<file path="src/rtl/seq_divider.sv">
// seq_divider: unsigned restoring divider, one quotient bit per clock, with divide-by-zero shortcut.
module seq_divider #(
  parameter int N = 32
) (
  input  logic         clock,
  input  logic         reset,
  input  logic         start,
  input  logic [N-1:0] dividend,
  input  logic [N-1:0] divisor,
  output logic [N-1:0] quotient,
  output logic [N-1:0] remainder,
  output logic         valid,
  output logic         busy,
  output logic         div_by_zero
);
  localparam int CW = $clog2(N + 1);
  typedef enum logic [1:0] {IDLE, CALC, DONE} state_t;
  state_t state;
  logic [CW-1:0] count;
  logic [N-1:0] d;
  logic [N-1:0] q;
  // The partial remainder always ends each step below the divisor, so its
  // top bit is zero and only N bits are stored; the step itself is N+1 wide.
  logic [N-1:0] r;
  logic [N:0] shifted;
  logic [N:0] trial;
  logic neg;
  logic [N-1:0] r_next;
  logic [N-1:0] q_next;
  always_comb begin
    shifted = {r, q[N-1]};
    trial = shifted - {1'b0, d};
    neg = trial[N];
    r_next = neg ? shifted[N-1:0] : trial[N-1:0];
    q_next = {q[N-2:0], ~neg};
  end
  always_ff @(posedge clock) begin
    if (reset) begin
      state <= IDLE;
      count <= '0;
      d <= '0;
      q <= '0;
      r <= '0;
      quotient <= '0;
      remainder <= '0;
      valid <= 1'b0;
      busy <= 1'b0;
      div_by_zero <= 1'b0;
    end else begin
      case (state)
        IDLE, DONE: begin
          if (start && divisor == '0) begin
            state <= DONE;
            quotient <= '1;
            remainder <= dividend;
            div_by_zero <= 1'b1;
            valid <= 1'b1;
          end else if (start) begin
            state <= CALC;
            d <= divisor;
            q <= dividend;
            r <= '0;
            count <= CW'(N);
            busy <= 1'b1;
            valid <= 1'b0;
            div_by_zero <= 1'b0;
          end
        end
        CALC: begin
          r <= r_next;
          q <= q_next;
          count <= count - CW'(1);
          if (count == CW'(1)) begin
            state <= DONE;
            busy <= 1'b0;
            valid <= 1'b1;
            div_by_zero <= 1'b0;
            quotient <= q_next;
            remainder <= r_next;
          end
        end
        default: state <= IDLE;
      endcase
    end
  end
endmodule

</file>
<file path="config.mk">
export PLATFORM = asap7
export DESIGN_NAME = seq_divider
export DESIGN_NICKNAME = d
export VERILOG_FILES = /design/src/rtl/seq_divider.sv
export SDC_FILE = /design/constraint.sdc
export NUM_CORES = 1
export LEC_CHECK = 0
export BUFFER_PORTS_ARGS = -buffer_cell BUFx4_ASAP7_75t_R
export CAP_MARGIN = 0
export CELL_PAD_IN_SITES_DETAIL_PLACEMENT = 2
export CELL_PAD_IN_SITES_GLOBAL_PLACEMENT = 2
export CORE_MARGIN = 0.5
export CORE_UTILIZATION = 39
export CORNER = TC
export DETAILED_ROUTE_END_ITERATION = 10
export PLACE_DENSITY_LB_ADDON = 0.1
export SLEW_MARGIN = 20
export SYNTH_ARGS = -nofsm -noshare
export SYNTH_HDL_FRONTEND = slang
export SYNTH_SLANG_ARGS = --single-unit
</file>
<file path="constraint.sdc">
# times in ps, capacitances in fF
create_clock -name clock -period 510 [get_ports clock]
set_clock_uncertainty 10 [all_clocks]
set_input_delay 51 -clock clock [delete_from_list [all_inputs] [get_ports clock]]
set_output_delay 51 -clock clock [all_outputs]
set_load 2 [all_outputs]
</file>
==> key figures, run 1 <==
Run status
  • Status: finished clean

Layout
  • Share of cells above drive strength 1: 47.2%
  • Register area: 49.9 µm²
  • Finished Core Util: 46.2%
  • Fin area: 189 µm²
  • Commonest non-fill, non-tap cell in the layout: DFFHQNx1
  • Area of the multi-input gates: 96.8 µm²
  • Most frequent cells in the layout: DFFHQNx1 (171), INVx1 (157), BUFx4 (134)
  • Fill cells: 2617
  • Nets@finish: 1525
  • Area growth, synth to finish: 17.6%
  • Number of diodes: 0

Timing
  • Min Clock Period, post-route: 501 ps
  • Max-slew violations: 0
  • RSZ-0062 raised after global routing: no
  • Highest clock rate: 2.00 GHz
  • Period utilization: 98.2%
  • Worst-margin pin slew: 203 ps
  • Final WS setup: 9.02 ps
  • Setup violation total in the final timing report: 0
  • Worst slew margin: 36.5%
  • Final TNS setup: 0 ps
  • Final hold violations: 0

Worst setup path
  • Worst Path Required: 580 ps
  • Startpoint Class: register
  • Worst path arrival time: 571 ps
  • Setup CP Type: reg -> reg
  • Critical-path maximum fanout: 39
  • CP endpoint kind: register

Power and ir drop
  • Maximum VDD drop: 0.00231 V
  • Power density over cell area: 8430 nW/µm²
  • Leak pwr: 183 nW

Floorplanning
  • Effective utilization at floorplan: 39.3%
  • Die H: 21.3 µm
  • Die area: 455 µm²
  • Core area: 410 µm²
  • Die width: 21.3 µm
  • # rows: 75
  • # IOs: 134

Synthesis
  • Cell type with the highest aggregate area in the netlist: DFFHQNx1
  • Share of the synthesized area in the top cell type: 31.0%
  • Synth warn: 1
  • Top post-synthesis cells by area: DFFHQNx1 (31%), OA211x2 (8.7%), AO21x1 (6.6%)
  • Mapped Avg Cell Area: 0.126 µm²
  • Sequential fraction of the synthesis area: 31.0%
  • Post-Syn Instances: 1282
  • Syn Nets: 1350
  • Seq cells post-synth: 171
  • Synth cell types: 46
  • Ys flop type: DFFHQNx1
  • Mapped Area: 161 µm²
  • Ys async rst share: 0%

Clock tree
  • CTS tree: done
  • Clock latency on the worst-skew pair: 89 ps
  • Clk sinks: 171
  • CTS Buf Count: 17
  • Reg clk slew, reported paths: 18 ps
  • Root Buffer: BUFx4
  • Clk buf depth: 2
  • Htree depth: 4

Global route
  • Total congestion overflow: 0
  • Number of global-route vias before repair: 11.7k
  • First-pass GRT wire length: 6590 µm
  • Largest net degree at the start of global routing: 106
  • GRT Total Usage: 11.6%

Place
  • GPL Wtd Cong: 0.559
  • Setup WS pre-CTS: 3.47 ps
  • Cell area after placement: 177 µm²
  • Port buffer count: 133
  • DP HPWL: 3290 µm

Detailed routing
  • Pre-antenna DRT Iters: 4
  • WL/cell: 2.75 µm
  • Antenna-violating nets left: 0
  • Final wirelength: 4450 µm
  • Vias/cell: 7.78
  • Starting DRT DRC Count: 254
  • # DRC: 0
  • Vias: 12.6k

Flow run
  • Total of max-cap violations: 0

Worst hold path
  • HP Class: in -> reg
[timing repair]
item                       in CTS  in global routing
resized for setup               1                  1
hold buffers                   53                  7
setup buffers                   0                  4
cloned                          0                  2
pin swaps                       0                  3
setup endpoints to repair       2                 10
hold endpoints to repair       54                  8
[report_power, final]
part	total [mW]	switching, mW	internal [mW]
Clock	0.396	0.175	0.221
Combinational	0.705	0.332	0.373
Sequential	0.496	0.0444	0.451
[layout make-up]
cell class / instances / area share, %
Clock buffer: 23 / 2.68
Clock inverter: 9 / 0.963
Inverter: 158 / 3.67
Multi-Input combinational cell: 859 / 51.1
Sequential cell: 171 / 26.3
Tap cell: 150 / 2.31
Timing Repair Buffer: 250 / 12.9
[worst paths after layout]
check	start	end	slack (ps)	depth (start not counted)
max	d[0]	r[24]	9	14
min	dividend[24]	q[24]	6	4
max reg2reg	d[0]	r[24]	9	14
min reg2reg	q[1]	q[2]	47	1
[kinds of logic (layout without fill, tap and decap cells)]
| group | count (synthesis) | after routing | synth area share, % |
|---|---|---|---|
| flip-flops | 171 | 171 | 31.0 |
| buffers and inverters | 253 | 440 | 8.96 |
| XOR/XNOR | 76 | 76 | 7.63 |
| AO/OA/AOI/OAI | 467 | 467 | 34.2 |
| AND/OR/NAND/NOR | 299 | 300 | 16.9 |
| adder cells (fa/ha/maj) | 16 | 16 | 1.35 |
[cell usage after synthesis (17+ instances only)]
library cell	count
AND3x1	40
DFFHQNx1	171
OA211x2	120
OR3x1	39
OA21x2	97
AOI22x1	20
BUFx2	76
AO21x1	122
NAND2x1	69
XNOR2x2	57
AND2x2	72
INVx1	158
AO221x1	18
OR2x2	17
NOR2x1	27
AOI211x1	31
[routing by layer]
| metal | track usage [%] | share of wire, % | up-vias | wire [µm] |
|---|---|---|---|---|
| M2 | 29.2 | 46 | 7187 | 2030 |
| M6 | 0 | 0 | 0 | 0 |
| M1 | - | - | 4838 | - |
| M5 | 2.37 | 1.8 | 0 | 78 |
| M7 | 0 | 0 | - | 0 |
| M3 | 22.9 | 48 | 485 | 2120 |
| M4 | 2.00 | 5.0 | 91 | 223 |
[stage by stage]
| stage | hold WS (ps) | power (mW) | cells |
|---|---|---|---|
| after floorplan | 46.4 | 1.08 | 1282 |
| after global placement | 50.2 | 1.20 | 1522 |
| after detailed placement | 51.0 | 1.20 | 1522 |
| after CTS | 0.0362 | 1.60 | 1607 |
| after global routing | 0.380 | 1.64 | 1620 |
| final | 6.25 | 1.60 | 1620 |
[worst max-delay path, cell delays in order, from the launching register on]
cell	delay, ps
DFFHQNx1	55
INVx1	15
AND2x2	28
FAx1	28
MAJx2	38
OA211x2	33
OA21x2	25
OR3x2	38
AND5x2	34
BUFx3	27
OAI21x1	22
BUFx10	33
NAND2x2	25
AO221x1	34
OA211x2	35
[registers in the layout, indices dropped and copies added, names as in the netlist]
register     cells
busy             1
count            6
d               32
div_by_zero      1
q               32
quotient        32
r               32
remainder       32
state            2
valid            1
Power figures use the tool's default switching activity.
==> inputs of run 2 (changes only) <==
--- a/config.mk
+++ b/config.mk
@@ -6,11 +6,11 @@
 export NUM_CORES = 1
 export LEC_CHECK = 0
 export BUFFER_PORTS_ARGS = -buffer_cell BUFx4_ASAP7_75t_R
-export CAP_MARGIN = 0
+export CAP_MARGIN = 20
 export CELL_PAD_IN_SITES_DETAIL_PLACEMENT = 2
 export CELL_PAD_IN_SITES_GLOBAL_PLACEMENT = 2
 export CORE_MARGIN = 0.5
-export CORE_UTILIZATION = 39
+export CORE_UTILIZATION = 35
 export CORNER = TC
 export DETAILED_ROUTE_END_ITERATION = 10
 export PLACE_DENSITY_LB_ADDON = 0.1
==> constraint.sdc (replaced) <==
# times in ps, capacitances in fF
create_clock -name clock -period 422 [get_ports clock]
set_clock_uncertainty 10 [all_clocks]
set_input_delay 42.2 -clock clock [delete_from_list [all_inputs] [get_ports clock]]
set_output_delay 42.2 -clock clock [all_outputs]
set_load 2 [all_outputs]
==> run 2 against run 1 <==
The flow now finishes with violations (setup timing). Global-route usage is 0.071 points lower. Wire length is 7.8% higher. Design area is 8.2% higher. Utilization is 1.3 points lower. Die area is 11% higher. Via count is 5.0% higher. Register-to-register slack worse by 74 ps. First-iteration DRC count is 3.9% higher. Power is 38% higher. Fmax is 2.8% higher. Hold slack worse by 1.4 ps.
==> key figures, run 2 (same netlist as run 1, synthesis figures left out) <==
Timing
  • Final hold violations: 0 (unchanged)
  • Min Clock Period, post-route: 487 ps (was 501 ps)
  • Setup violation total in the final timing report: 66 (was 0)
  • Max-slew violations: 0 (unchanged)
  • Worst slew margin: 43.2% (was 36.5%)
  • Worst-margin pin slew: 182 ps (was 203 ps)
  • Final TNS setup: -3686 ps (was 0 ps)
  • RSZ-0062 raised after global routing: yes (was no)
  • Highest clock rate: 2.05 GHz (was 2.00 GHz)
  • Final WS setup: -65.1 ps (was 9.02 ps)
  • Period utilization: 115% (was 98.2%)

Clock tree
  • Clk sinks: 171 (unchanged)
  • Clk buf depth: 2 (unchanged)
  • CTS tree: done (unchanged)
  • Root Buffer: BUFx8 (was BUFx4)
  • Reg clk slew, reported paths: 14 ps (was 18 ps)
  • Clock latency on the worst-skew pair: 83 ps (was 89 ps)
  • CTS Buf Count: 17 (unchanged)
  • Htree depth: 4 (unchanged)

Worst setup path
  • CP dominant cell by count: OA21x2 (was OA211x2)
  • Setup CP Type: reg -> reg (unchanged)
  • R2r endpoint: r[28] (was r[24])
  • R2R cell count: 13 (was 14)
  • Worst path arrival time: 535 ps (was 571 ps)
  • Setup slack, reg-to-reg: -65 ps (was 9 ps)
  • Worst Path Required: 470 ps (was 580 ps)
  • Reg-to-Reg Start: q[31] (was d[0])
  • Worst path max stage delay: 64 ps (was 55 ps)
  • CP startpoint: q[31] (was d[0])
  • Worst Path Buf+Inv: 2 (was 3)
  • Cell family contributing the most delay on the critical path: simple AND/OR/NAND/NOR gates (was compound AO/OA/AOI/OAI gates)
  • Crit-path slowest cell: DFFHQNx1 (unchanged)
  • Critical-path maximum fanout: 8 (was 39)
  • Worst path cell trace: AND2x2, FAx1, MAJx2, OA211x2, OA21x2, OR3x2, AND5x2, OR4x2, BUFx6f, BUFx12f, AO221x1, OA21x2, AOI221x1 (was INVx1, AND2x2, FAx1, MAJx2, OA211x2, OA21x2, OR3x2, AND5x2, BUFx3, OAI21x1, BUFx10, NAND2x2, AO221x1, OA211x2)
  • CP endpoint kind: register (unchanged)
  • Startpoint Class: register (unchanged)

Floorplanning
  • # rows: 79 (was 75)
  • Die width: 22.5 µm (was 21.3 µm)
  • Effective utilization at floorplan: 35.3% (was 39.3%)
  • Die area: 504 µm² (was 455 µm²)
  • Die H: 22.5 µm (was 21.3 µm)
  • Core area: 456 µm² (was 410 µm²)
  • # IOs: 134 (unchanged)

Power and ir drop
  • Leak pwr: 214 nW (was 183 nW)
  • Maximum VDD drop: 0.00434 V (was 0.00231 V)
  • Power density over cell area: 10700 nW/µm² (was 8430 nW/µm²)

Global route
  • Number of global-route vias before repair: 12.4k (was 11.7k)
  • First-pass GRT wire length: 7210 µm (was 6590 µm)
  • Largest net degree at the start of global routing: 107 (was 106)
  • GRT Total Usage: 11.5% (was 11.6%)
  • Total congestion overflow: 0 (unchanged)

Worst hold path
  • Hold Path End: remainder[17] (was q[24])
  • Hold Startpoint: dividend[17] (was dividend[24])
  • HP Class: in -> reg (unchanged)
  • Hold path cells: 3 (was 4)

Place
  • GPL Wtd Cong: 0.570 (was 0.559)
  • Port buffer count: 133 (unchanged)
  • Cell area after placement: 190 µm² (was 177 µm²)
  • DP HPWL: 3670 µm (was 3290 µm)
  • Setup WS pre-CTS: -82.1 ps (was 3.47 ps)

Layout
  • Area growth, synth to finish: 27.2% (was 17.6%)
  • Number of diodes: 0 (unchanged)
  • Register area: 49.9 µm² (unchanged)
  • Nets@finish: 1657 (was 1525)
  • Most frequent cells in the layout: BUFx3 (180), DFFHQNx1 (171), INVx1 (157) (was DFFHQNx1 (171), INVx1 (157), BUFx4 (134))
  • Share of cells above drive strength 1: 52.1% (was 47.2%)
  • Commonest non-fill, non-tap cell in the layout: BUFx3 (was DFFHQNx1)
  • Fin area: 205 µm² (was 189 µm²)
  • Fill cells: 2904 (was 2617)
  • Area of the multi-input gates: 97.4 µm² (was 96.8 µm²)

Run status
  • Failing checks: setup timing
  • Status: finished with violations (was finished clean)

Detailed routing
  • WL/cell: 2.73 µm (was 2.75 µm)
  • Final wirelength: 4800 µm (was 4450 µm)
  • Pre-antenna DRT Iters: 4 (unchanged)
  • Antenna-violating nets left: 0 (unchanged)
  • # DRC: 0 (unchanged)
  • Vias: 13.2k (was 12.6k)
  • Vias/cell: 7.52 (was 7.78)
  • Starting DRT DRC Count: 264 (was 254)

Flow run
  • Total of max-cap violations: 0 (unchanged)
[run 2: final cells by class]
cell class,count,area share (%)
clock buffers,22,3.32
clock inverters,10,0.826
inverters,158,3.39
multi-input cells,858,47.5
flip-flops and latches,171,24.3
well taps,158,2.25
repair buffers,383,18.3
[run 2: per-stage QoR]
stage                     power [mW]  utilization, %  hold WS [ps]  std cells
final                           2.20            44.9          4.90       1760
after global routing            2.26            44.9         0.344       1760
after CTS                       2.20            44.7         0.294       1757
after detailed placement        1.59            41.8          48.5       1673
after global placement          1.59            41.8          47.4       1673
after floorplan                 1.31               -          45.0       1282
[run 2: worst max-delay path by stage]
stage	endpoint	cells past startpoint	slack, ps
finish	r[28]	13	-65
global route	remainder[27]	13	-79
CTS	r[28]	13	-62
detailed placement	quotient[8]	11	-82
global placement	quotient[7]	11	-78
floorplan	r[22]	14	-62
[run 2: worst register-to-register path, stage by stage (launching register included)]
cell and delay, ps:
DFFHQNx1 64, AND2x2 31, FAx1 30, MAJx2 39
OA211x2 34, OA21x2 25, OR3x2 38, AND5x2 29
OR4x2 48, BUFx6f 25, BUFx12f 21, AO221x1 31
OA21x2 23, AOI221x1 16
[run 2: what timing repair did]
action,CTS,global route
cloned,5,1
setup endpoints to repair,76,83
pin swaps,26,54
setup buffers,10,2
endpoints found under the hold margin,38,0
gates resized for setup,26,12
hold buffers,37,0
[run 2: layer usage]
layer | track usage (%) | vias up | routed length, µm
M4 | 1.78 | 84 | 243
M7 | 0 | - | 0
M1 | - | 5100 | -
M6 | 0 | 0 | 0
M2 | 30.5 | 7540 | 2280
M5 | 2.29 | 0 | 82
M3 | 21.8 | 511 | 2190
[run 2: power breakdown]
part / leakage [nW] / switching [mW] / internal (mW)
logic: 163 / 0.457 / 0.553
registers: 38.1 / 0.0441 / 0.549
clock network: 12.1 / 0.233 / 0.360
total: 214 / 0.734 / 1.46
==> inputs of run 3 (changes only) <==
--- a/config.mk
+++ b/config.mk
@@ -10,8 +10,9 @@
 export CELL_PAD_IN_SITES_DETAIL_PLACEMENT = 2
 export CELL_PAD_IN_SITES_GLOBAL_PLACEMENT = 2
 export CORE_MARGIN = 0.5
-export CORE_UTILIZATION = 35
+export CORE_UTILIZATION = 36
 export CORNER = TC
+export CTS_BUF_LIST = BUFx2_ASAP7_75t_R
 export DETAILED_ROUTE_END_ITERATION = 10
 export PLACE_DENSITY_LB_ADDON = 0.1
 export SLEW_MARGIN = 20
==> run 3 against run 2 <==
The run still ends with setup timing unresolved. Utilization increased by 1.8 points. Sequential share of layout area fell by 0.28 points. Fmax is 1.0% higher. Critical path depth unchanged. Global-route usage rose by 0.70 points. First-iteration DRC count fell by 18%. Combinational power barely moved. Design area grew 1.2%. Worst setup slack better by 4.9 ps. Power decreased by 14%. Critical endpoint is now r[25]. Largest cell class unchanged. Largest power group unchanged. Highest routed layer unchanged.
==> key figures, run 3 (same netlist as run 1, synthesis figures left out) <==
Run status
  • Status: finished with violations (unchanged)
  • Failing checks: setup timing (unchanged)

Clock tree
  • Clk buf depth: 2 (unchanged)
  • CTS Buf Count: 17 (unchanged)
  • Reg clk slew, reported paths: 56 ps (was 14 ps)
  • Clk sinks: 171 (unchanged)
  • Htree depth: 4 (unchanged)
  • CTS tree: done (unchanged)
  • Clock latency on the worst-skew pair: 97 ps (was 83 ps)
  • Root Buffer: BUFx2 (was BUFx8)

Power and ir drop
  • Pint: 1.17 mW (was 1.46 mW)
  • Combinational share of power: 54.2% (was 46.0%)
  • Maximum VDD drop: 0.00253 V (was 0.00434 V)
  • Clock share of power: 14.8% (was 27.0%)
  • Power density over cell area: 9080 nW/µm² (was 10700 nW/µm²)
  • Seq pwr share: 31.0% (was 27.0%)
  • Net Sw Power: 0.713 mW (was 0.734 mW)
  • Tot Pwr: 1.88 mW (was 2.20 mW)
  • Leak pwr: 208 nW (was 214 nW)
  • Switching portion of total power: 37.9% (was 33.4%)

Timing
  • Highest clock rate: 2.07 GHz (was 2.05 GHz)
  • Max-slew violations: 0 (unchanged)
  • Final WS setup: -60.2 ps (was -65.1 ps)
  • Final hold violations: 0 (unchanged)
  • Min Clock Period, post-route: 482 ps (was 487 ps)
  • Setup violation total in the final timing report: 66 (unchanged)
  • Worst slew margin: 41.9% (was 43.2%)
  • Worst-margin pin slew: 186 ps (was 182 ps)
  • RSZ-0062 raised after global routing: yes (unchanged)
  • Period utilization: 114% (was 115%)

Worst setup path
  • Setup CP Type: reg -> reg (unchanged)
  • Critical-path maximum fanout: 6 (was 8)
  • Worst Path Required: 494 ps (was 470 ps)
  • R2r endpoint: r[25] (was r[28])
  • Reg-to-Reg Start: d[0] (was q[31])
  • Setup slack, reg-to-reg: -60 ps (was -65 ps)
  • CP endpoint kind: register (unchanged)
  • Worst path arrival time: 554 ps (was 535 ps)
  • R2R cell count: 13 (unchanged)
  • CP startpoint: d[0] (was q[31])
  • Worst Setup EP: r[25] (was r[28])
  • Startpoint Class: register (unchanged)

Floorplanning
  • # IOs: 134 (unchanged)
  • Effective utilization at floorplan: 36.3% (was 35.3%)
  • Die area: 491 µm² (was 504 µm²)
  • # rows: 78 (was 79)
  • Core area: 444 µm² (was 456 µm²)
  • Die H: 22.2 µm (was 22.5 µm)
  • Die width: 22.2 µm (was 22.5 µm)

Detailed routing
  • Starting DRT DRC Count: 216 (was 264)
  • DRT M2 WL: 2210 µm (was 2280 µm)
  • Final wirelength: 4930 µm (was 4800 µm)
  • Pre-antenna DRT Iters: 4 (unchanged)
  • WL/cell: 2.64 µm (was 2.73 µm)
  • Vias/cell: 7.36 (was 7.52)
  • Antenna-violating nets left: 0 (unchanged)
  • Top Metal Used: M5 (unchanged)
  • Vias: 13.7k (was 13.2k)
  • # DRC: 0 (unchanged)
  • Routed wl M3: 2370 µm (was 2190 µm)
  • M4 WL: 283 µm (was 243 µm)

Place
  • GPL Wtd Cong: 0.573 (was 0.570)
  • DP HPWL: 3650 µm (was 3670 µm)
  • Cell area after placement: 191 µm² (was 190 µm²)
  • Port buffer count: 133 (unchanged)

Global route
  • GRT Total Usage: 12.2% (was 11.5%)
  • Largest net degree at the start of global routing: 98 (was 107)
  • First-pass GRT wire length: 7380 µm (was 7210 µm)
  • Number of global-route vias before repair: 13.1k (was 12.4k)
  • Total congestion overflow: 0 (unchanged)

Layout
  • Fin area: 207 µm² (was 205 µm²)
  • Nets@finish: 1767 (was 1657)
  • Most frequent cells in the layout: BUFx2 (179), DFFHQNx1 (171), BUFx3 (168) (was BUFx3 (180), DFFHQNx1 (171), INVx1 (157))
  • Share of cells above drive strength 1: 55.1% (was 52.1%)
  • Commonest non-fill, non-tap cell in the layout: BUFx2 (was BUFx3)
  • Number of diodes: 0 (unchanged)
  • Area growth, synth to finish: 28.7% (was 27.2%)
  • Fill cells: 2971 (was 2904)

Worst hold path
  • HP Class: in -> reg (unchanged)

Flow run
  • Total of max-cap violations: 0 (unchanged)
[run 3: cell count changes in the layout (fill, tap and decap cells not counted), moves of 2 or more]
cell	previous run	this run
BUFx2	38	179
BUFx16f	16	0
BUFx3	180	168
BUFx12f	5	1
BUFx24	3	0
CKINVDCx6p67	1	3
INVx2	0	2
INVx3	3	1
INVx4	0	2
[run 3: area by class of cell]
type                            instances  area, µm²  area share [%]
Clock buffer                           17       1.24           0.598
Clock inverter                         15       2.68            1.29
Inverter                              158       6.94            3.35
Multi-Input combinational cell        858       97.3            47.0
Sequential cell                       171       49.9            24.1
Tap cell                              156       4.55            2.20
Timing Repair Buffer                  493       44.6            21.5
[run 3: per-stage QoR]
step / hold slack, ps / std cells / TNS [ps] / utilization (%) / worst slack (ps)
after floorplan: 45.0 / 1282 / -3527 / - / -61.7
after global placement: 50.3 / 1668 / -8559 / 43.0 / -66.7
after detailed placement: 51.8 / 1668 / -9309 / 43.0 / -70.0
after CTS: 0.388 / 1861 / -3526 / 46.6 / -61.5
after global routing: 0.519 / 1868 / -4246 / 46.7 / -73.5
final: 13.3 / 1868 / -3242 / 46.7 / -60.2
[run 3: worst min-delay path by stage]
stage                     slack, ps  cells after the start            end           from
after floorplan                  45                      2       state[1]          start
after global placement           50                      1           q[1]           q[0]
after detailed placement         52                      1  remainder[27]  remainder[27]
after CTS                       0.4                      5  remainder[28]   dividend[28]
after global routing            0.5                      5  remainder[17]   dividend[17]
final                            13                      5  remainder[13]   dividend[13]
[run 3: worst max-delay path: stages (launching register included)]
cell	delay (ps)
DFFHQNx1	63
INVx1	16
AND2x2	27
FAx1	23
MAJx2	35
OA211x2	34
OA21x2	25
OR3x2	37
AND5x2	27
OR4x2	57
BUFx3	34
AND2x4	27
OAI22x1	22
OA21x2	28
[run 3: metal layers]
| layer | global-route usage, % | up-vias |
|---|---|---|
| M1 | - | 5321 |
| M2 | 30.6 | 7804 |
| M3 | 24.5 | 545 |
| M4 | 2.10 | 79 |
| M5 | 2.15 | 0 |
| M6 | 0 | 0 |
| M7 | 0 | - |
[run 3: power by group through the flow]
stage          clock network, mW  registers, mW  logic, mW
6_report                   0.278          0.583       1.02
5_1_grt                    0.297          0.587       1.06
4_1_cts                    0.281          0.583       1.01
3_5_place_dp                   0          0.605      0.984
3_3_place_gp                   0          0.605      0.976
2_1_floorplan                  0          0.603      0.712
[run 3: timing repair]
| action | 4_1_cts | 5_1_grt |
|---|---|---|
| setup buffers | 3 | 2 |
| gates resized for setup | 3 | 5 |
| hold buffers | 158 | 4 |
| pin swaps | 1 | 5 |
| hold endpoints to repair | 95 | 4 |
| cloned | 0 | 1 |
| setup endpoints to repair | 66 | 66 |
